[src/rtl/rfid_rx_pkg.sv]
// -----------------------------------------------------------------------------
// rfid_rx_pkg
// Shared definitions for the tag receive-path calibration logic.
//   RX_CNT_W      default interval counter / measurement width
//   RX_MAX_COUNT  default largest legal interval (larger counts are timeouts)
//   rx_cal_state_e  preamble sequencing states of rx_cal_ctrl
// -----------------------------------------------------------------------------
package rfid_rx_pkg;

   localparam int RX_CNT_W     = 10;
   localparam int RX_MAX_COUNT = 750;

   typedef enum logic [2:0] {
      IDLE       = 3'd0,
      WAIT_DELIM = 3'd1,
      DELIM      = 3'd2,
      DATA0      = 3'd3,
      RTCAL      = 3'd4,
      TRCAL_TEST = 3'd5
   } rx_cal_state_e;

endpackage

[src/rtl/rx_interval_cnt.sv]
// -----------------------------------------------------------------------------
// rx_interval_cnt
// Saturating interval counter shared by all preamble measurements.
// Ports:
//   clk, reset  clock and synchronous active-high reset
//   clear       force the count to 0 (highest priority)
//   en          increment while measuring
//   rise        load 1; the count present in this cycle is the interval
//   count       current interval count
//   overflow    count > MAX_COUNT
// -----------------------------------------------------------------------------
module rx_interval_cnt
   import rfid_rx_pkg::*;
#(
   parameter int CNT_W     = RX_CNT_W,
   parameter int MAX_COUNT = RX_MAX_COUNT
) (
   input  logic             clk,
   input  logic             reset,
   input  logic             clear,
   input  logic             en,
   input  logic             rise,
   output logic [CNT_W-1:0] count,
   output logic             overflow
);

   localparam logic [CNT_W-1:0] MAX_C = CNT_W'(MAX_COUNT);

   logic [CNT_W-1:0] count_q;
   logic [CNT_W-1:0] count_d;

   // Loading 1 on a rise makes the count seen at the next rise equal the
   // number of cycles between the two rises. Saturation stops at MAX_C+1 so
   // overflow stays asserted instead of wrapping.
   always_comb begin
      count_d = count_q;
      if (clear) begin
         count_d = '0;
      end else if (rise) begin
         count_d = CNT_W'(1);
      end else if (en && (count_q <= MAX_C)) begin
         count_d = count_q + CNT_W'(1);
      end
   end

   always_ff @(posedge clk) begin
      if (reset) begin
         count_q <= '0;
      end else begin
         count_q <= count_d;
      end
   end

   assign count    = count_q;
   assign overflow = (count_q > MAX_C);

endmodule

[src/rtl/rx_cal_ctrl.sv]
// -----------------------------------------------------------------------------
// rx_cal_ctrl
// Gen2 reader-to-tag preamble calibration: walks delimiter, data-0, RTcal and
// the optional TRcal, latching Tari/RTcal/TRcal in clock cycles and the
// data-bit pivot (RTcal/2).
// Ports:
//   clk, reset   clock, synchronous active-high reset
//   enable       low forces IDLE on the next clock
//   demodin      synchronized envelope, low = reader pulse
//   tari, rtcal, trcal, pivot   latched calibration values
//   trcal_valid  last preamble carried TRcal
//   first_bit    frame-sync case: value of the bit consumed by the TRcal test
//   done         one-cycle strobe; the calibration set is complete and stable
//                in this cycle. There is no ready: consumers sample on done.
//   timeout      one-cycle strobe on an interval overflow
//   cal_err      RTcal outside [2*Tari, 4*Tari] (only with the macro below)
//   dbg_state    current FSM state, for debug and checkers
// Build option: define RXCAL_RATIO_CHECK_EN to build the RTcal/Tari ratio
// check; without it cal_err is constant 0.
// -----------------------------------------------------------------------------
module rx_cal_ctrl
   import rfid_rx_pkg::*;
#(
   parameter int CNT_W     = RX_CNT_W,
   parameter int MAX_COUNT = RX_MAX_COUNT
) (
   input  logic             clk,
   input  logic             reset,
   input  logic             enable,
   input  logic             demodin,
   output logic [CNT_W-1:0] tari,
   output logic [CNT_W-1:0] rtcal,
   output logic [CNT_W-1:0] trcal,
   output logic [CNT_W-1:0] pivot,
   output logic             trcal_valid,
   output logic             first_bit,
   output logic             done,
   output logic             timeout,
   output logic             cal_err,
   output rx_cal_state_e    dbg_state
);

   rx_cal_state_e    state_q, state_d;
   logic [CNT_W-1:0] tari_q, tari_d;
   logic [CNT_W-1:0] rtcal_q, rtcal_d;
   logic [CNT_W-1:0] trcal_q, trcal_d;
   logic [CNT_W-1:0] pivot_q, pivot_d;
   logic             trcal_valid_q, trcal_valid_d;
   logic             first_bit_q, first_bit_d;
   logic             done_q, done_d;
   logic             timeout_q, timeout_d;
   logic             cal_err_q, cal_err_d;
   logic             demodin_q;

   logic             rise;
   logic             measuring;
   logic             cnt_clear;
   logic [CNT_W-1:0] count;
   logic             overflow;
   logic             ratio_bad;

   assign rise      = demodin & ~demodin_q;
   assign measuring = (state_q == DELIM) || (state_q == DATA0) ||
                      (state_q == RTCAL) || (state_q == TRCAL_TEST);
   // The counter sits at 0 while not measuring so DELIM starts from 0.
   assign cnt_clear = ~enable || (state_q == IDLE) || (state_q == WAIT_DELIM);

   rx_interval_cnt #(
      .CNT_W     (CNT_W),
      .MAX_COUNT (MAX_COUNT)
   ) u_cnt (
      .clk      (clk),
      .reset    (reset),
      .clear    (cnt_clear),
      .en       (measuring),
      .rise     (rise),
      .count    (count),
      .overflow (overflow)
   );

`ifdef RXCAL_RATIO_CHECK_EN
   // Two extra bits so 4*tari cannot overflow.
   logic [CNT_W+1:0] meas_x, tari_x2, tari_x4;
   assign meas_x    = {2'b00, count};
   assign tari_x2   = {1'b0, tari_q, 1'b0};
   assign tari_x4   = {tari_q, 2'b00};
   assign ratio_bad = (meas_x < tari_x2) || (meas_x > tari_x4);
`else
   assign ratio_bad = 1'b0;
`endif

   always_comb begin
      state_d       = state_q;
      tari_d        = tari_q;
      rtcal_d       = rtcal_q;
      trcal_d       = trcal_q;
      pivot_d       = pivot_q;
      trcal_valid_d = trcal_valid_q;
      first_bit_d   = first_bit_q;
      cal_err_d     = cal_err_q;
      done_d        = 1'b0;
      timeout_d     = 1'b0;

      if (!enable) begin
         state_d = IDLE;
      end else begin
         case (state_q)
            IDLE:       state_d = WAIT_DELIM;
            WAIT_DELIM: if (!demodin) state_d = DELIM;
            DELIM:      if (rise) state_d = DATA0;
            DATA0: begin
               if (rise) begin
                  tari_d  = count;
                  state_d = RTCAL;
               end
            end
            RTCAL: begin
               if (rise) begin
                  rtcal_d   = count;
                  pivot_d   = count >> 1;
                  cal_err_d = ratio_bad;
                  state_d   = TRCAL_TEST;
               end
            end
            TRCAL_TEST: begin
               // An interval longer than RTcal can only be TRcal; otherwise it
               // was the first data bit of a frame-sync and is decoded here.
               if (rise) begin
                  if (count > rtcal_q) begin
                     trcal_d       = count;
                     trcal_valid_d = 1'b1;
                     first_bit_d   = 1'b0;
                  end else begin
                     trcal_d       = '0;
                     trcal_valid_d = 1'b0;
                     first_bit_d   = (count > pivot_q);
                  end
                  done_d  = 1'b1;
                  state_d = WAIT_DELIM;
               end
            end
            default:    state_d = IDLE;
         endcase

         // A rise in the overflow cycle still counts as a valid edge.
         if (measuring && !rise && overflow) begin
            timeout_d = 1'b1;
            state_d   = WAIT_DELIM;
         end
      end
   end

   always_ff @(posedge clk) begin
      if (reset) begin
         state_q       <= IDLE;
         tari_q        <= '0;
         rtcal_q       <= '0;
         trcal_q       <= '0;
         pivot_q       <= '0;
         trcal_valid_q <= 1'b0;
         first_bit_q   <= 1'b0;
         done_q        <= 1'b0;
         timeout_q     <= 1'b0;
         cal_err_q     <= 1'b0;
         demodin_q     <= 1'b1;
      end else begin
         state_q       <= state_d;
         tari_q        <= tari_d;
         rtcal_q       <= rtcal_d;
         trcal_q       <= trcal_d;
         pivot_q       <= pivot_d;
         trcal_valid_q <= trcal_valid_d;
         first_bit_q   <= first_bit_d;
         done_q        <= done_d;
         timeout_q     <= timeout_d;
         cal_err_q     <= cal_err_d;
         demodin_q     <= demodin;
      end
   end

   assign tari        = tari_q;
   assign rtcal       = rtcal_q;
   assign trcal       = trcal_q;
   assign pivot       = pivot_q;
   assign trcal_valid = trcal_valid_q;
   assign first_bit   = first_bit_q;
   assign done        = done_q;
   assign timeout     = timeout_q;
   assign cal_err     = cal_err_q;
   assign dbg_state   = state_q;

endmodule
[config.mk]
export PLATFORM = asap7
export DESIGN_NAME = rx_cal_ctrl
export DESIGN_NICKNAME = d
export VERILOG_FILES = /design/src/rtl/rfid_rx_pkg.sv /design/src/rtl/rx_interval_cnt.sv /design/src/rtl/rx_cal_ctrl.sv
export SDC_FILE = /design/constraint.sdc
export NUM_CORES = 1
export LEC_CHECK = 0
export ABC_CLOCK_PERIOD_IN_PS = 540
export BUFFER_PORTS_ARGS = -buffer_cell BUFx2_ASAP7_75t_R
export CORE_ASPECT_RATIO = 1.1
export CORE_UTILIZATION = 55
export CORNER = BC
export CTS_CLUSTER_DIAMETER = 50
export DETAILED_ROUTE_END_ITERATION = 16
export PLACE_DENSITY = 0.92
export SYNTH_ARGS = -nofsm -noshare
export SYNTH_HDL_FRONTEND = slang
export SYNTH_SLANG_ARGS = --single-unit
[constraint.sdc]
# times in ps, capacitances in fF
create_clock -name clk -period 540 [get_ports clk]
set_clock_uncertainty 15 [all_clocks]
set_input_delay 108 -clock clk [delete_from_list [all_inputs] [get_ports clk]]
set_output_delay 108 -clock clk [all_outputs]
set_load 10 [all_outputs]
==> results of run 1 <==
[synth_stat cells, drive strengths merged]
cell type / number
AND5: 2
BUF: 33
OAI22: 10
AO21: 9
OR2: 8
OA31: 1
OR3: 6
DFFHQN: 48
OR5: 3
AO22: 2
OA22: 2
AND4: 5
AND3: 10
TIELO: 1
OAI21: 2
OR4: 7
OA211: 25
OA21: 7
OA222: 1
AOI21: 2
AND2: 7
AO211: 2
NAND2: 24
INV: 52
AOI22: 3
XNOR2: 15
XOR2: 8
NOR2: 5
AO31: 1
MAJ: 3
[layout make-up]
type	count	area, µm²
Tie cell	2	0.08748
Tap cell	64	1.866
Sequential cell	48	14.00
Multi-Input combinational cell	170	19.62
Inverter	52	2.274
Fill cell	370	26.54
Clock buffer	8	0.6269
Timing Repair Buffer	49	3.572
[per-layer routing]
layer / vias to the layer above / global-route usage
M1: 1042 / -
M2: 1412 / 0.1563
M3: 137 / 0.1675
M4: 28 / 0.03072
M5: 0 / 0.02461
M6: 0 / 0
M7: - / 0
[critical path, delay by kind of cell, from the launching register on]
family	cells	cell delay (ps)
flip-flops	1	62
buffers and inverters	2	55
[power by group]
part | internal (W) | switching (W) | leakage (nW)
Combinational | 0.00000253 | 0.00000626 | 20.3
Clock | 0.0000217 | 0.0000413 | 0.391
Sequential | 0.000133 | 0.000000686 | 7.89
[cell families after synthesis]
family / count (synthesis)
other cells: 1
compound gates: 67
xor+xnor: 23
fa+ha+maj: 3
buf+inv: 85
flops: 48
simple gates: 77
[cell usage in the layout, fill, tap and decap left out, drive strengths merged]
| master | Yosys | layout |
|---|---|---|
| AND2 | 7 | 7 |
| AND3 | 10 | 10 |
| AND4 | 5 | 5 |
| AND5 | 2 | 2 |
| AO21 | 9 | 9 |
| AO211 | 2 | 2 |
| AO22 | 2 | 2 |
| AO31 | 1 | 1 |
| AOI21 | 2 | 2 |
| AOI22 | 3 | 3 |
| BUF | 33 | 57 |
| DFFHQN | 48 | 48 |
| INV | 52 | 52 |
| MAJ | 3 | 3 |
| NAND2 | 24 | 24 |
| NOR2 | 5 | 5 |
| OA21 | 7 | 7 |
| OA211 | 25 | 25 |
| OA22 | 2 | 2 |
| OA222 | 1 | 1 |
| OA31 | 1 | 1 |
| OAI21 | 2 | 2 |
| OAI22 | 10 | 10 |
| OR2 | 8 | 8 |
| OR3 | 6 | 6 |
| OR4 | 7 | 7 |
| OR5 | 3 | 3 |
| TIELO | 1 | 2 |
| XNOR2 | 15 | 15 |
| XOR2 | 8 | 8 |
[through the flow]
step                area, µm²   power, W  cells  setup WS, ps
floorplan               38.81  0.0001472    305         279.5
global placement        41.42  0.0001481    385         247.4
detailed placement      41.42  0.0001482    385         245.5
CTS                     42.05  0.0002058    393         259.5
global route            42.05  0.0002100    393         253.0
finish                  42.05  0.0002059    393         259.1
[final timing paths]
path                               startpoint                       end  slack, ps  cells after the start
hold / removal       trcal_valid$_SDFFE_PP0P_  trcal_valid$_SDFFE_PP0P_         21                      1
setup / recovery    dbg_state[1]$_SDFFE_PP0P_              dbg_state[1]        259                      2
hold reg to reg      trcal_valid$_SDFFE_PP0P_  trcal_valid$_SDFFE_PP0P_         21                      1
setup reg to reg  u_cnt.count[5]$_SDFFE_PP0P_     trcal[2]$_SDFFE_PP0P_        265                      6
[state kept, by name (all words and copies together) (netlist names)]
signal,flops
dbg_state,3
demodin_q,1
done,1
first_bit,1
rtcal,10
tari,10
timeout,1
trcal,10
trcal_valid,1
u_cnt.count,10
==> impl_metrics.yaml, run 1 <==
setup_path:
  critPathKind: "reg2out"
  startpoint_type: "register"
  crit_chain: "INVx1, BUFx2"
  cp_slowest_cell: "DFFHQNx1"
  crit_path_max_fanout: 10
  crit_path_max_incr_delay_ps: 62
  crit_path_end_kind: "output pin"
  cp.arrival_ps: 158
  cp.required_ps: 417
route:
  drt.antenna.violating_nets: 0
  drtPass1Iterations: 3
  routed_wl_um: 673
  dr_wl_m4_um: 64
  m3_length_um: 338
  first_iter_violations: 74
  wire_per_inst_um: 1.712
  vias_per_cell: 6.664
  routed.top_layer: "M5"
  m2Wirelength_um: 243
  via_count: 2619
  drc_errors: 0
global_route:
  grt_overflow: 0
  grt_pass1_vias: 2470
  grt_max_degree: 22
  grt_usage: 0.07826
  grt_pass1_wl_um: 1085
yosys:
  synth_area_leaders: "DFFHQNx1 36%, OA211x2 7.5%, XNOR2x2 6.2%"
  synth_largest_area_cell: "DFFHQNx1"
  synth-xor-area-share: 0.09590
  synth_compound_gate_area_share: 0.2174
  syn-cell-area_um2: 38.77
  synth_seq_cells: 48
  syn_inst: 304
  yosysSeqAreaShare: 0.3610
  synthDistinctLibCells: 36
  synth_simple_gate_area_frac: 0.1828
  synth_comb_area_leader: "compound AO/OA/AOI/OAI gates"
  syn_area_per_cell_um2: 0.1275
  synth_fa_ha_area_frac: 0.01015
  yosysWarnings: 1
  yosys.area.top_type_share: 0.3610
timing:
  worstMarginPinSlew_ps: 129.0
  tns_ps: 0
  whs_ps: 21.13
  fmax_mhz: 3560
  final_max_slew_viol_count: 0
  min_period_ps: 280.9
  final-hold-violation-count: 0
  relSlewSlack: 0.5970
  min_period_over_period: 0.5202
  rsz0062_at_grt: "no"
  setup_viol: 0
place:
  portBuffers: 49
  place_congestion: 0.5334
  dp_hpwl_um: 512.7
cells_and_area:
  drive_gt1_frac: 0.4164
  area_growth_pct: 8.462
  fin_nets: 332
  final_core_util: 0.6131
  diodes: 0
cts:
  cts_setup_buffers: 0
  clk_path_buf_depth: 2
  clk_pin_slew_worst_paths_ps: 29
  clk_latency_ps: 41
  cts_tree: "built"
  ctsResizeCount: 0
  cts_buffers: 5
  cts_hold_buf: 0
  clock-sinks: 48
  ctsHtreeMaxLevel: 2
  cts-root-buf: "BUFx2"
floorplan:
  core_um2: 68.58
  design.portCount: 52
  start_util: 0.5653
  rows: 32
  die_w_um: 10.00
  fp.dieH_um: 10.80
  fp.dieArea_um2: 108.1
hold_path:
  hold_class: "reg2reg"
run_status:
  status: "completed"
flow_run:
  cap_viol_max_count: 0
pwr:
  ir_drop_mv: 1.486
  power.leakage_nw: 28.58
  power_density_nw_per_um2: 4898
No activity file was read; power rests on OpenSTA's default activity.
==> run 2: changes to the inputs <==
Settings changed: ABC_CLOCK_PERIOD_IN_PS 540 to 250, CORE_UTILIZATION 55 to 51, PLACE_DENSITY 0.92 to 0.9.
Clock period 540 ps to 250 ps, I/O delays scaled along.
==> impl_metrics.yaml, run 2 (synthesized netlist as in run 1, its figures left out) <==
floorplan:
  core_um2: 73.61
  fp.dieH_um: 11.14
  fp.dieArea_um2: 114.9
  design.portCount: 52
  rows: 33
  start_util: 0.5266
  die_w_um: 10.31
timing:
  final_max_slew_viol_count: 0
  whs_ps: 9.066
  min_period_ps: 239.8
  worstMarginPinSlew_ps: 66.00
  tns_ps: 0
  fmax_mhz: 4171
  final-hold-violation-count: 0
  relSlewSlack: 0.7938
  rsz0062_at_grt: "no"
  setup_viol: 0
  min_period_over_period: 0.9591
setup_path:
  crit_path_end_kind: "register"
  critPathKind: "reg2reg"
  crit_path_max_fanout: 11
  cp_top_family: "simple AND/OR/NAND/NOR gates"
  worstSetupPathDepth: 6
  crit_path_max_incr_delay_ps: 46
  ff2ff_path_depth: 6
  cp.required_ps: 265
  cp_slowest_cell: "DFFHQNx1"
  startpoint_type: "register"
  critical_path_buf_inv_count: 0
  cp.arrival_ps: 254
  crit_chain: "XOR2x1, OR4x1, AO211x2, OA211x2, OR3x2, OAI22x1"
cts:
  ctsHtreeMaxLevel: 2
  cts-root-buf: "BUFx2"
  clk_pin_slew_worst_paths_ps: 32
  cts_buffers: 5
  ctsResizeCount: 0
  clk_path_buf_depth: 2
  cts_tree: "built"
  clock-sinks: 48
  clk_latency_ps: 43
cells_and_area:
  area_growth_pct: 13.92
  mostFrequentLayoutCell: "BUFx2"
  fin_nets: 356
  diodes: 0
  final_cell_mix: "54 x BUFx2, 52 x INVx1, 48 x DFFHQNx1, 25 x OA211x2"
  layout.cells.non_filler: 419
  drive_gt1_frac: 0.4561
place:
  dp_hpwl_um: 578.2
  dpl.cell_count: 409
  portBuffers: 49
  place_congestion: 0.5355
pwr:
  switching_share: 0.2574
  p_clk_frac: 0.300
  power_density_nw_per_um2: 10040
  power.leakage_nw: 32.07
  combinationalPowerShare: 0.047
  seqPwrFrac: 0.653
  ir_drop_mv: 2.979
  p_int_w: 0.0003293
  netSwitchingPower_w: 0.0001142
route:
  routed_wl_um: 734
  drc_errors: 0
  wire_per_inst_um: 1.752
  drt.antenna.violating_nets: 0
  drtPass1Iterations: 4
  vias_per_cell: 6.618
  first_iter_violations: 33
  via_count: 2773
hold_path:
  min_path_cells: 2
  hold_class: "in2reg"
run_status:
  status: "completed"
flow_run:
  cap_viol_max_count: 0
global_route:
  grt_pass1_vias: 2635
  grt_pass1_wl_um: 1182
  grt_usage: 0.07885
  grt_overflow: 0
  grt_max_degree: 21
## run 2: what timing repair did
item,in CTS,in global routing
setup buffers,0,2
hold buffers,0,0
hold endpoints to repair,0,0
setup endpoints to repair,0,3
## run 2: routing by layer
layer,global-route usage,wire length [µm],share of wire
M3,0.1829,400,0.54
M7,0,0,0
M6,0,0,0
M4,0.02077,59,0.080
M2,0.1536,253,0.34
M5,0.02100,21,0.029
## run 2: final timing paths
path | from | endpoint | slack [ps]
max reg2reg | u_cnt.count[9]$_SDFFE_PP0P_ | trcal[2]$_SDFFE_PP0P_ | 10
min reg2reg | trcal[0]$_SDFFE_PP0P_ | trcal[0]$_SDFFE_PP0P_ | 22
min | reset | demodin_q$_SDFF_PP1_ | 9
max | u_cnt.count[9]$_SDFFE_PP0P_ | trcal[2]$_SDFFE_PP0P_ | 10
## run 2: power groups by stage
stage / sequential [W] / clock [W] / combinational [W]
2_1_floorplan: 0.000301 / 0 / 0.0000171
3_3_place_gp: 0.000301 / 0 / 0.0000201
3_5_place_dp: 0.000301 / 0 / 0.0000205
4_1_cts: 0.000290 / 0.000133 / 0.0000206
5_1_grt: 0.000290 / 0.000140 / 0.0000214
6_report: 0.000290 / 0.000133 / 0.0000207
## run 2: worst reg2reg max path: cells and delay by family, from the launching register on
| kind | cells | stage delay (ps) |
|---|---|---|
| flip-flops | 1 | 46 |
| XOR/XNOR | 1 | 23 |
| AO/OA/AOI/OAI | 3 | 65 |
| AND/OR/NAND/NOR | 2 | 78 |
## run 2: stage by stage
stage | cell area (µm²) | utilization | power [W] | setup WS (ps)
after CTS | 43.99 | 0.5975 | 0.0004434 | 5.430
after global routing | 44.16 | 0.5999 | 0.0004514 | 5.842
after floorplan | 38.81 | - | 0.0003178 | 4.295
after detailed placement | 43.40 | 0.5896 | 0.0003215 | 13.64
final | 44.16 | 0.5999 | 0.0004435 | 10.22
after global placement | 43.40 | 0.5896 | 0.0003210 | 17.06
## run 2: final cells by class
cell class | instances | area, µm²
fillers | 365 | 29.45
multi-input cells | 170 | 19.62
flip-flops and latches | 48 | 14.00
repair buffers | 73 | 5.672
inverters | 52 | 2.274
well taps | 66 | 1.925
clock buffers | 5 | 0.3645
clock inverters | 3 | 0.2187
tie cells | 2 | 0.08748
